`config.mk`:
```
export PLATFORM = asap7
export DESIGN_NAME = seg_mux_scheduler
export DESIGN_NICKNAME = d
export VERILOG_FILES = /design/src/rtl/seg_mux_pkg.sv /design/src/rtl/dwell_counter.sv /design/src/rtl/seg_mux_scheduler.sv
export SDC_FILE = /design/constraint.sdc
export NUM_CORES = 1
export LEC_CHECK = 0
export BUFFER_PORTS_ARGS = -buffer_cell BUFx2_ASAP7_75t_R
export CAP_MARGIN = 20
export CORE_ASPECT_RATIO = 1.2
export CORE_MARGIN = 1
export CORE_UTILIZATION = 48
export CORNER = TC
export CTS_CLUSTER_DIAMETER = 5
export DETAILED_ROUTE_END_ITERATION = 12
export PLACE_DENSITY = 0.79
export SYNTH_ARGS = -nofsm -noshare
export SYNTH_HDL_FRONTEND = slang
export SYNTH_SLANG_ARGS = --single-unit
```
`constraint.sdc`:
```
# times in ps, capacitances in fF
create_clock -name clk -period 373 [get_ports clk]
set_input_delay 37.3 -clock clk [delete_from_list [all_inputs] [get_ports clk]]
set_output_delay 37.3 -clock clk [all_outputs]
set_load 5 [all_outputs]
```
`src/rtl/seg_mux_pkg.sv`:
```
// rtl/seg_mux_pkg.sv - shared state type and default timing constants for seg_mux_scheduler
// Optional dead-time feature is selected by macro SEG_MUX_BLANK_EN in the top file.
package seg_mux_pkg;

  localparam int REFRESH_DIV_DEF  = 4000;
  localparam int BLANK_CYCLES_DEF = 40;

  typedef enum logic [1:0] {
    BLANK_A = 2'd0,
    SHOW_A  = 2'd1,
    BLANK_B = 2'd2,
    SHOW_B  = 2'd3
  } seg_state_e;

  function automatic int max2(input int a, input int b);
    return (a > b) ? a : b;
  endfunction

endpackage

```
`src/rtl/dwell_counter.sv`:
```
// rtl/dwell_counter.sv - per-state dwell counter with terminal-count compare
// Counts up from 0 to limit and then holds; clear restarts it on state entry.
module dwell_counter #(
  parameter int W = 2
) (
  input  logic         clk,
  input  logic         reset,
  input  logic         clear,
  input  logic [W-1:0] limit,
  output logic         done
);

  logic [W-1:0] cnt_q, cnt_d;

  assign done = (cnt_q == limit);

  // Saturating at limit keeps cnt parked while the FSM stalls in BLANK_A.
  always_comb begin
    cnt_d = cnt_q;
    if (clear) begin
      cnt_d = '0;
    end else if (!done) begin
      cnt_d = cnt_q + W'(1);
    end
  end

  always_ff @(posedge clk) begin
    if (reset) begin
      cnt_q <= '0;
    end else begin
      cnt_q <= cnt_d;
    end
  end

endmodule

```
`src/rtl/seg_mux_scheduler.sv`:
```
// rtl/seg_mux_scheduler.sv - two-digit 7-segment multiplex scheduler with tear-free shadow capture
// Macro SEG_MUX_BLANK_EN enables BLANK_B and BLANK_CYCLES dead time; otherwise BLANK_A is 1 cycle.
module seg_mux_scheduler
  import seg_mux_pkg::*;
#(
  parameter int REFRESH_DIV  = REFRESH_DIV_DEF,
  parameter int BLANK_CYCLES = BLANK_CYCLES_DEF
) (
  input  logic       clk,
  input  logic       reset,
  input  logic       en,
  input  logic [3:0] s0,
  input  logic [3:0] s1,
  output logic [3:0] s_mux,
  output logic [1:0] an,
  output logic       frame_done
);

  localparam int CNT_W = $clog2(max2(REFRESH_DIV, BLANK_CYCLES));
  localparam logic [CNT_W-1:0] SHOW_LAST = CNT_W'(REFRESH_DIV - 1);
`ifdef SEG_MUX_BLANK_EN
  localparam logic [CNT_W-1:0] BLANK_LAST = CNT_W'(BLANK_CYCLES - 1);
`else
  localparam logic [CNT_W-1:0] BLANK_LAST = '0;
`endif

  seg_state_e       state_q, state_d;
  logic [CNT_W-1:0] limit;
  logic             done;
  logic             advance;
  logic [3:0]       sh0_q, sh1_q;

  always_comb begin
    limit = SHOW_LAST;
    if (state_q == BLANK_A || state_q == BLANK_B) begin
      limit = BLANK_LAST;
    end
  end

  // en is only consulted at the frame boundary, i.e. the final BLANK_A cycle.
  assign advance = done && ((state_q != BLANK_A) || en);

  dwell_counter #(
    .W(CNT_W)
  ) u_dwell (
    .clk  (clk),
    .reset(reset),
    .clear(advance),
    .limit(limit),
    .done (done)
  );

  always_ff @(posedge clk) begin
    if (reset) begin
      state_q <= BLANK_A;
    end else begin
      state_q <= state_d;
    end
  end

  always_comb begin
    state_d = state_q;
    if (advance) begin
      case (state_q)
        BLANK_A: state_d = SHOW_A;
`ifdef SEG_MUX_BLANK_EN
        SHOW_A:  state_d = BLANK_B;
`else
        SHOW_A:  state_d = SHOW_B;
`endif
        BLANK_B: state_d = SHOW_B;
        default: state_d = BLANK_A;
      endcase
    end
  end

  // Both digits are captured together so a frame never mixes old and new values.
  always_ff @(posedge clk) begin
    if (reset) begin
      sh0_q <= 4'h0;
      sh1_q <= 4'h0;
    end else if (state_q == BLANK_A && done) begin
      sh0_q <= s0;
      sh1_q <= s1;
    end
  end

  always_comb begin
    an         = 2'b11;
    s_mux      = 4'h0;
    frame_done = 1'b0;
    case (state_q)
      SHOW_A: begin
        an    = 2'b10;
        s_mux = sh0_q;
      end
      SHOW_B: begin
        an         = 2'b01;
        s_mux      = sh1_q;
        frame_done = done;
      end
      default: begin
        an    = 2'b11;
        s_mux = 4'h0;
      end
    endcase
  end

endmodule

```
# Word level (Yosys, flattened, before mapping)
# Index checks and enable logic that the tools add are counted.
# W data, S select, Z words.
dict set report classes {
  addsub 1
  eq_ne 4
  reduce_logical 8
  mux 5
}
# cell count
set ops {}
lappend ops {{$add A12 B1 Y12 const B} 1}
lappend ops {{$eq A12 B12 Y1} 1}
lappend ops {{$mux W12} 1}
lappend ops {{$pmux W2 S2} 2}
lappend ops {{$pmux W4 S2} 1}
lappend ops {{$eq A2 B2 Y1 const B} 2}
lappend ops {{$reduce_or A2 Y1} 2}
lappend ops {{$eq A2 B1 Y1 const B} 1}
lappend ops {{$logic_and A1 B1 Y1} 2}
lappend ops {{$logic_not A2 Y1} 1}
lappend ops {{$logic_or A1 B1 Y1} 2}
lappend ops {{$reduce_bool A2 Y1} 1}
lappend ops {{$mux W1} 1}
dict set report totals {
  word_cells 22
  register_bits 22
  out_inout_bits 7
}

# Longest topological paths before layout
# Gate-level depths: netlist of run 1.
dict set report logic_depth {
  depth_word 6
  ltp_mapped 6
}

# By module
# Synthesis of run 1 repeated with hierarchy kept, for this count alone.
dict set report unflattened {
  cells_unflattened 128
  area_unflattened_um2 17.758
}
# mod seq_area_each_um2 n_inst cells_per_inst area_each_um2
set modules_own_cells {}
lappend modules_own_cells {dwell_counter 3.499 1 71 10.381}
lappend modules_own_cells {seg_mux_scheduler 2.916 1 57 7.377}

# Worst setup path after synthesis of run 1
# Ideal clock, no wire load.
dict set report synth_path {
  path_kind {register -> output}
  start {reg state_q[0]}
  end {out frame_done}
  path_stages_with_launch 7
  t_arrival_ps 276.2
  slack_ps 59.5
  cell_sequence {DFFHQNx1 > BUFx6f > OR5x1 > OR4x1 > BUFx6f > AOI21x1 > AND2x2}
}
dict set report synth_between {
  elab_chain_len 5
  word_cells_on_any_way 7
  classes_between {eq/ne (3); mux (2); reduce/logical (2)}
}
# item line_no
set synth_rtl {}
lappend synth_rtl {{from (decl)} seg_mux_scheduler.sv:27} ;# seg_state_e state_q, state_d;
lappend synth_rtl {{from (signal assigned)} seg_mux_scheduler.sv:57} ;# state_q <= state_d;
lappend synth_rtl {{$eq A2 B2 Y1 / $logic_not A2 Y1 (equally long branches)} seg_mux_scheduler.sv:35} ;# if (state_q == BLANK_A || state_q == BLANK_B) begin
lappend synth_rtl {{$logic_or A1 B1 Y1} seg_mux_scheduler.sv:35}
lappend synth_rtl {{$mux W12} seg_mux_scheduler.sv:35}
lappend synth_rtl {{$eq A12 B12 Y1} dwell_counter.sv:15} ;# assign done = (cnt_q == limit);
lappend synth_rtl {{$mux W1 (*)} seg_mux_scheduler.sv:92} ;# case (state_q)
lappend synth_rtl {{to (decl)} seg_mux_scheduler.sv:16} ;# output logic frame_done
# Mark *: on every way between the ends. The rest lies on a longest branch, timed or not.

# Final worst setup path of run 1
dict set report layout_path {
  start {reg u_dwell.cnt_q[1]}
  end {out frame_done}
}
dict set report layout_between {
  elab_chain_len 2
}
# item line_no
set layout_rtl {}
lappend layout_rtl {{from (decl)} dwell_counter.sv:13} ;# logic [W-1:0] cnt_q, cnt_d;
lappend layout_rtl {{from (signal assigned)} dwell_counter.sv:31} ;# cnt_q <= cnt_d;
lappend layout_rtl {{$eq A12 B12 Y1} dwell_counter.sv:15}
lappend layout_rtl {{$mux W1} seg_mux_scheduler.sv:92}
# No other way between the ends.

==> impl_metrics.env, run 1 <==
export IMPL_irDropWorstVdd_mv=6.75
export IMPL_grt_max_degree=16
export IMPL_cp_max_fo=7
export IMPL_ys_warn_count=1
export IMPL_finalHoldViolations=0
export IMPL_cts_sinks=22
export IMPL_cts_path_max_buffers=2
export IMPL_dr_first_iter_drc_count=30
export IMPL_timing_hold_ws_ps=10.5
export IMPL_wl_m2_um=117
export IMPL_worstHoldPathType="input port to flip-flop"
export IMPL_routed_wl_um=297
export IMPL_chipWidth_um=7.64
export IMPL_grt_pass1_vias=1208
export IMPL_cts_resized=0
export IMPL_relSlewSlack_pct=58.1
export IMPL_seq_power_share_pct=38.8
export IMPL_syn_cell_area_um2=18.3
export IMPL_crit_type="flip-flop to output port"
export IMPL_numPortBuffers=17
export IMPL_pre_cts_ws_ps=59.5
export IMPL_totalPowerFinal_uw=300
export IMPL_hold_buffers=0
export IMPL_wl_per_cell_um=1.49
export IMPL_yosysUniqueCellTypes=28
export IMPL_tns_ps=0
export IMPL_final_util_pct=56.7
export IMPL_wl_m4_um=23
export IMPL_crit_required_ps=336
export IMPL_rsz0062_at_grt="no"
export IMPL_grt_pass1_wl_um=533
export IMPL_gp_congestion=0.481
export IMPL_status="complete, no violations"
export IMPL_swShare_pct=44.1
export IMPL_yosysSeqAreaShare_pct=35.0
export IMPL_cts_root_buf="BUFx2"
export IMPL_finClkSkew_ps=4.75
export IMPL_report_final_slew_viol_count=0
export IMPL_coreArea_um2=36.4
export IMPL_nets=164
export IMPL_hpwl_um=229
export IMPL_syn_avg_cell_area_um2=0.134
export IMPL_cp_end_kind="output port"
export IMPL_fin_crit_sh_pct=97.2
export IMPL_maxCapViolCount=0
export IMPL_clkTransAtPathRegs_ps=40
export IMPL_track_usage_pct=5.80
export IMPL_synth_seq_cells=22
export IMPL_p_int_uw=168
export IMPL_cts_made_buffers=3
export IMPL_vias_per_cell=6.40
export IMPL_synthCells=137
export IMPL_timing_final_ws_setup_ps=10.4
export IMPL_postCtsSetupBuffers=0
export IMPL_dieHeight_um=8.77
export IMPL_globalRouteOverflowTotal=0
export IMPL_power_frac_comb_pct=50.6
export IMPL_cp_arrival_ps=325
export IMPL_ant_nets=0
export IMPL_first_pass_iters=2
export IMPL_row_count=24
export IMPL_setup_viol=0
export IMPL_leakage_uw=0.0162
export IMPL_cellPowerDensity_mw_per_mm2=14600
export IMPL_setup_worst_path_start_class="flip-flop"
export IMPL_p_sw_uw=133
export IMPL_initial_core_util_pct=50.4
export IMPL_clockPowerShare_pct=10.6
export IMPL_num_antenna_cells=0
export IMPL_min_period_ps=363
export IMPL_drc=0
export IMPL_num_vias=1279
export IMPL_cts_tree="done"
export IMPL_htree_levels=1
export IMPL_tightestPinTransition_ps=134
export IMPL_ios=18
export IMPL_areaGrowthSynthToFinish_pct=12.5
export IMPL_top_layer="M5"
export IMPL_syn_num_nets=148
export IMPL_dieArea_um2=67.0
export IMPL_max_freq_ghz=2.76
export IMPL_clk_latency_ps=48
export IMPL_drive_gt1_share_pct=28.3
export IMPL_wl_m3_um=149
==> cell type report <==
cell class | instances | area [µm²]
Clock buffer | 3 | 0.219
Clock inverter | 1 | 0.0729
Fill cell | 192 | 15.8
Inverter | 11 | 0.481
Multi-Input combinational cell | 93 | 10.4
Sequential cell | 22 | 6.42
Tap cell | 48 | 1.40
Timing Repair Buffer | 22 | 1.68
==> cells in the final DEF, fill, tap and decap left out, types with 4 or more instances in the layout <==
master	instances
OAI21x1	5
OA211x2	4
AND2x2	4
INVx1	11
AND3x1	5
OR2x2	4
OR4x1	4
NOR2x1	12
AOI221x1	9
DFFHQNx1	22
BUFx2	20
OR3x1	5
AND4x1	8
NAND2x1	15
BUFx3	5
==> critical path, cell delays in order, from the launching register on <==
cell      delay [ps]
DFFHQNx1          80
OR4x2             59
OR4x1             63
AOI21x1           22
AND2x2            25
BUFx2             26
==> routing by layer <==
metal / up-vias / global-route usage (%)
M1: 523 / -
M2: 683 / 13.7
M3: 64 / 11.5
M4: 9 / 1.48
M5: 0 / 1.42
M6: 0 / 0
M7: - / 0
==> power by group through the flow <==
stage / logic (µW) / clock network [µW] / registers (µW)
after global routing: 160 / 33.8 / 118
after floorplan: 142 / 0 / 110
after global placement: 151 / 0 / 120
after detailed placement: 152 / 0 / 120
final: 152 / 31.7 / 117
after CTS: 153 / 31.7 / 117
==> state kept, by name, indices dropped and copies added, names as in the netlist <==
name,count
state_q,2
u_dwell.cnt_q,12
sh0_q,4
sh1_q,4
==> worst paths after layout <==
check / start / endpoint / slack, ps / depth (start not counted)
worst max-delay path: u_dwell.cnt_q[1] / frame_done / 10 / 5
worst max register to register: u_dwell.cnt_q[1] / u_dwell.cnt_q[8] / 53 / 5
worst min register to register: sh1_q[3] / sh1_q[3] / 60 / 1
worst min-delay path: s0[2] / sh0_q[2] / 10 / 3
==> cells in the mapped netlist, drive strengths merged <==
library cell | n | area [µm²]
AND3 | 5 | 0.437
AO221 | 2 | 0.292
OA21 | 1 | 0.102
XOR2 | 1 | 0.160
AND4 | 9 | 0.933
NOR2 | 12 | 1.05
OA211 | 4 | 0.467
DFFHQN | 22 | 6.42
INV | 11 | 0.481
NAND3 | 1 | 0.160
OR3 | 5 | 0.437
OR5 | 3 | 0.350
OAI21 | 5 | 0.583
AO21 | 3 | 0.262
BUF | 11 | 1.08
NAND2 | 15 | 1.31
OR2 | 4 | 0.350
AND2 | 4 | 0.350
AOI21 | 3 | 0.350
OR4 | 5 | 0.525
AOI211 | 1 | 0.175
AO211 | 1 | 0.233
AOI221 | 9 | 1.84
==> logic make-up after synthesis <==
kind of cell    after synthesis  synth area share (%)
simple gates                 63                  32.2
xor+xnor                      1                 0.874
flops                        22                  35.0
compound gates               29                  23.4
buf+inv                      22                  8.51
==> per-stage QoR <==
stage | instances | cell area (µm²)
finish | 200 | 20.6
global route | 200 | 20.6
CTS | 200 | 20.6
detailed placement | 196 | 20.3
global placement | 196 | 20.3
floorplan | 137 | 18.3
No activity file was read; power rests on OpenSTA's default activity.
==> inputs of run 2 (changes only) <==
- clock period: 373 -> 378 ps (I/O delays scaled with it)
==> run 2 against run 1 <==
Sequential share of layout area is 0.23 points higher; clock power increased by 7.3%; setup slack got worse by 0.61 ps; first-iteration DRC count down 43%; register-to-register slack gained 29 ps; sequential power about the same; count of clock-buffer cells in the layout rose by 1; non-clock buffer count is 2 lower; cell area fell by 0.49%; flip-flop and latch count unchanged; critical path type unchanged; hold slack better by 2.0 ps.
==> impl_metrics.env, run 2 (same netlist as run 1, synthesis figures left out) <==
export IMPL_critPathMaxStageDelay_ps=82
export IMPL_grt_pass1_vias=1176
export IMPL_clkTransAtPathRegs_ps=37
export IMPL_cts_tree="done"
export IMPL_most_common_layout_cells="DFFHQNx1 (21), BUFx2 (20), NAND2x1 (15)"
export IMPL_fin_area_um2=20.5
export IMPL_row_count=24
export IMPL_cp_num_buf_inv=1
export IMPL_vias_per_cell=6.43
export IMPL_path_delay_family="simple AND/OR/NAND/NOR gates"
export IMPL_min_period_ps=368
export IMPL_coreArea_um2=36.4
export IMPL_r2r_slack_ps=81
export IMPL_drive_gt1_share_pct=28.7
export IMPL_grt_busiest_layer="M2"
export IMPL_cp_arrival_ps=330
export IMPL_path_cells="OR4x2, OR4x2, AOI21x1, AND2x2, BUFx2"
export IMPL_areaGrowthSynthToFinish_pct=11.9
export IMPL_grt_max_degree=16
export IMPL_dieHeight_um=8.77
export IMPL_status="complete, no violations"
export IMPL_setup_viol=0
export IMPL_pre_cts_ws_ps=58.3
export IMPL_gp_congestion=0.480
export IMPL_track_usage_pct=5.51
export IMPL_fin_crit_sh_pct=97.4
export IMPL_grt_pass1_wl_um=497
export IMPL_reg2reg_depth=4
export IMPL_r2r_start="u_dwell.cnt_q[1]"
export IMPL_htree_levels=1
export IMPL_drc=0
export IMPL_chipWidth_um=7.64
export IMPL_top_register="u_dwell.cnt_q"
export IMPL_final_common_cell="DFFHQNx1"
export IMPL_leakage_uw=0.0160
export IMPL_use_m4_pct=1.55
export IMPL_holdPathStages=3
export IMPL_crit_slowest_cell="DFFHQNx2"
export IMPL_largest_register_ffs=12
export IMPL_initial_core_util_pct=50.4
export IMPL_first_pass_iters=2
export IMPL_max_freq_ghz=2.72
export IMPL_tightestPinTransition_ps=132
export IMPL_worstHoldPathType="input port to flip-flop"
export IMPL_r2r_end="u_dwell.cnt_q[10]"
export IMPL_holdCritStartpoint="s0[3]"
export IMPL_dpl_cell_area_um2=20.2
export IMPL_timing_final_ws_setup_ps=9.79
export IMPL_cp_max_fo=11
export IMPL_crit_type="flip-flop to output port"
export IMPL_numPortBuffers=17
export IMPL_globalRouteOverflowTotal=0
export IMPL_timing_hold_ws_ps=12.5
export IMPL_relSlewSlack_pct=58.7
export IMPL_dieArea_um2=67.0
export IMPL_dr_first_iter_drc_count=17
export IMPL_clk_latency_ps=48
export IMPL_finClkSkew_ps=3.75
export IMPL_cts_path_max_buffers=2
export IMPL_wl_per_cell_um=1.50
export IMPL_report_final_slew_viol_count=0
export IMPL_use_m2_pct=12.2
export IMPL_crit_required_ps=340
export IMPL_ios=18
export IMPL_cts_sinks=22
export IMPL_holdPathEnd="sh0_q[3]"
export IMPL_hpwl_um=219
export IMPL_grt_util_m3_pct=11.2
export IMPL_crit_top_cell="OR4x2"
export IMPL_irDropWorstVdd_mv=6.58
export IMPL_cp_end_kind="output port"
export IMPL_nets=162
export IMPL_maxCapViolCount=0
export IMPL_num_antenna_cells=0
export IMPL_rsz0062_at_grt="no"
export IMPL_routed_wl_um=297
export IMPL_cts_root_buf="BUFx2"
export IMPL_hold_buffers=0
export IMPL_cellPowerDensity_mw_per_mm2=14500
export IMPL_cts_made_buffers=3
export IMPL_setup_worst_path_start_class="flip-flop"
export IMPL_ant_nets=0
export IMPL_finalHoldViolations=0
export IMPL_tns_ps=0
export IMPL_num_vias=1273
export IMPL_reg_largest_list="u_dwell.cnt_q: 12 flops, sh0_q: 4 flops, sh1_q: 4 flops"
-- run 2: power breakdown --
group	internal, µW	total, µW	switching [µW]
logic	57.1	147	90.4
registers	97.1	115	18.3
clock network	13.0	34.0	21.0
-- run 2: repair_timing --
action                     in CTS  in global routing
gates resized for setup         1                  1
setup buffers                   0                  0
setup endpoints to repair       1                  1
-- run 2: worst max-delay path by stage --
stage                startpoint         end  slack, ps  cells after the start
2_1_floorplan        state_q[0]  frame_done         64                      6
3_3_place_gp   u_dwell.cnt_q[1]  frame_done         64                      5
3_5_place_dp   u_dwell.cnt_q[1]  frame_done         58                      5
4_1_cts        u_dwell.cnt_q[1]  frame_done          9                      5
5_1_grt        u_dwell.cnt_q[1]  frame_done          1                      5
6_report       u_dwell.cnt_q[1]  frame_done         10                      5
-- run 2: worst register-to-register path: stages (launching register included) --
cell      delay (ps)
DFFHQNx2          82
OR4x2             57
OR4x2             70
AO221x1           59
AND4x1            30
-- run 2: per-layer routing --
layer	routed length, µm	vias up
M7	0	-
M6	0	0
M5	9	0
M4	23	10
M3	149	58
M2	115	686
M1	-	519
-- run 2: cell type report --
| class | count | area, µm² |
|---|---|---|
| timing repair buffer | 20 | 1.50 |
| clock buffer | 4 | 0.335 |
| multi-input combinational | 93 | 10.4 |
| inverter | 11 | 0.481 |
| fill | 196 | 15.9 |
| sequential | 22 | 6.43 |
| tap | 48 | 1.40 |
-- run 2: per-stage QoR --
step / cells / util, % / power [µW]
after floorplan: 137 / - / 249
after global placement: 194 / 55.4 / 264
after detailed placement: 194 / 55.4 / 266
after CTS: 198 / 56.4 / 298
after global routing: 198 / 56.4 / 306
final: 198 / 56.4 / 297
==> inputs of run 3 (changes only) <==
- CORE_UTILIZATION: 48 -> 28
- PLACE_DENSITY: 0.79 -> 0.55
==> run 3 against run 2 <==
Sequential power hardly changed; count of clock-buffer cells in the layout stayed put; global-route usage is 1.5 points lower; clock power hardly changed; register-to-register slack worse by 24 ps; fmax is 2.0% higher; utilization is 23 points lower; largest power group unchanged.
==> impl_metrics.env, run 3 (same netlist as run 1, synthesis figures left out) <==
export IMPL_coreArea_um2=63.5
export IMPL_ios=18
export IMPL_holdPathEnd="sh0_q[3]"
export IMPL_r2r_start="u_dwell.cnt_q[1]"
export IMPL_htree_levels=1
export IMPL_initial_core_util_pct=28.9
export IMPL_power_frac_comb_pct=50.3
export IMPL_nets=164
export IMPL_wl_m3_um=168
export IMPL_cts_made_buffers=3
export IMPL_most_common_layout_cells="DFFHQNx1 (22), BUFx2 (20), NAND2x1 (15)"
export IMPL_finClkSkew_ps=4.59
export IMPL_p_int_uw=169
export IMPL_cts_path_max_buffers=2
export IMPL_cp_max_fo=7
export IMPL_clk_latency_ps=49
export IMPL_status="complete, no violations"
export IMPL_wl_per_cell_um=1.53
export IMPL_leakage_uw=0.0162
export IMPL_chipWidth_um=9.39
export IMPL_irDropWorstVdd_mv=2.23
export IMPL_cts_tree="done"
export IMPL_areaGrowthSynthToFinish_pct=15.3
export IMPL_crit_required_ps=340
export IMPL_clkTransAtPathRegs_ps=38
export IMPL_dieHeight_um=10.9
export IMPL_hpwl_um=248
export IMPL_first_pass_iters=2
export IMPL_wl_m2_um=133
export IMPL_gp_congestion=0.522
export IMPL_hold_buffers=0
export IMPL_fillers=302
export IMPL_row_count=32
export IMPL_relSlewSlack_pct=57.9
export IMPL_dieArea_um2=102
export IMPL_seq_power_share_pct=38.3
export IMPL_wl_m4_um=26
export IMPL_drc=0
export IMPL_r2r_slack_ps=58
export IMPL_clockPowerShare_pct=11.4
export IMPL_fin_crit_sh_pct=95.5
export IMPL_p_sw_uw=132
export IMPL_cp_arrival_ps=323
export IMPL_globalRouteOverflowTotal=0
export IMPL_vias_per_cell=5.98
export IMPL_cts_resized=0
export IMPL_rsz0062_at_grt="no"
export IMPL_num_antenna_cells=0
export IMPL_cts_sinks=22
export IMPL_finalHoldViolations=0
export IMPL_final_common_cell="DFFHQNx1"
export IMPL_drive_gt1_share_pct=28.3
export IMPL_final_util_pct=33.3
export IMPL_worstHoldPathType="input port to flip-flop"
export IMPL_top_register="u_dwell.cnt_q"
export IMPL_dr_first_iter_drc_count=12
export IMPL_routed_wl_um=331
export IMPL_maxCapViolCount=0
export IMPL_crit_type="flip-flop to output port"
export IMPL_grt_pass1_vias=1202
export IMPL_reg2reg_depth=5
export IMPL_tns_ps=0
export IMPL_cts_root_buf="BUFx2"
export IMPL_cellPowerDensity_mw_per_mm2=14200
export IMPL_holdPathStages=3
export IMPL_postCtsSetupBuffers=0
export IMPL_ant_nets=0
export IMPL_setup_viol=0
export IMPL_grt_pass1_wl_um=548
export IMPL_reg_largest_list="u_dwell.cnt_q: 12 flops, sh0_q: 4 flops, sh1_q: 4 flops"
export IMPL_min_period_ps=361
export IMPL_largest_register_ffs=12
export IMPL_swShare_pct=43.8
export IMPL_cp_end_kind="output port"
export IMPL_fin_area_um2=21.1
export IMPL_r2r_end="u_dwell.cnt_q[3]"
export IMPL_max_freq_ghz=2.77
export IMPL_numPortBuffers=17
export IMPL_setup_worst_path_start_class="flip-flop"
export IMPL_track_usage_pct=4.01
export IMPL_grt_max_degree=16
export IMPL_tightestPinTransition_ps=135
export IMPL_report_final_slew_viol_count=0
export IMPL_dpl_cell_area_um2=20.8
export IMPL_holdCritStartpoint="s0[3]"
export IMPL_num_vias=1292
## run 3: changes by cell type in the layout (fill, tap and decap cells not counted)
cell,change
OR4x1,+1
BUFx3,+2
DFFHQNx1,+1
DFFHQNx2,-1
OR4x2,-1
## run 3: how the worst max path moves through the flow
stage / start / end / slack [ps] / depth (start not counted)
2_1_floorplan: state_q[0] / frame_done / 64 / 6
3_3_place_gp: u_dwell.cnt_q[1] / u_dwell.cnt_q[7] / 70 / 5
3_5_place_dp: u_dwell.cnt_q[1] / u_dwell.cnt_q[1] / 66 / 5
4_1_cts: u_dwell.cnt_q[1] / frame_done / 19 / 5
5_1_grt: u_dwell.cnt_q[1] / frame_done / 6 / 5
6_report: u_dwell.cnt_q[1] / frame_done / 17 / 5
## run 3: area by class of cell
cell class / instances / area (µm²) / area share, %
multi-input cells: 93 / 10.4 / 49.0
flip-flops and latches: 22 / 6.42 / 30.3
well taps: 64 / 1.87 / 8.83
repair buffers: 22 / 1.68 / 7.93
inverters: 11 / 0.481 / 2.28
clock buffers: 4 / 0.335 / 1.59
## run 3: power by group through the flow
stage / clock (µW) / sequential (µW) / combinational, µW
2_1_floorplan: 0 / 108 / 140
3_3_place_gp: 0 / 119 / 151
3_5_place_dp: 0 / 119 / 152
4_1_cts: 35.0 / 115 / 153
5_1_grt: 36.8 / 117 / 160
6_report: 34.3 / 115 / 151
## run 3: stage by stage
stage / std cells / hold WS (ps) / power (µW) / worst slack (ps)
after detailed placement: 212 / 62.4 / 271 / 66.1
after global routing: 216 / 10.3 / 314 / 5.89
after floorplan: 137 / 49.7 / 249 / 64.0
after CTS: 216 / 12.0 / 303 / 18.7
final: 216 / 12.8 / 301 / 17.1
after global placement: 212 / 61.0 / 269 / 70.1
## run 3: worst max-delay path: stages (launching register included)
cell	delay (ps)
DFFHQNx1	82
OR4x2	60
OR4x1	59
AOI21x1	20
AND2x2	25
BUFx2	27
## run 3: layer usage
metal,share of wire [%],vias to the layer above,global-route usage [%]
M2,40,709,9.35
M3,51,55,7.95
M5,0.91,0,0.527
M6,0,0,0
M1,-,523,-
M4,7.9,5,1.57
M7,0,-,0
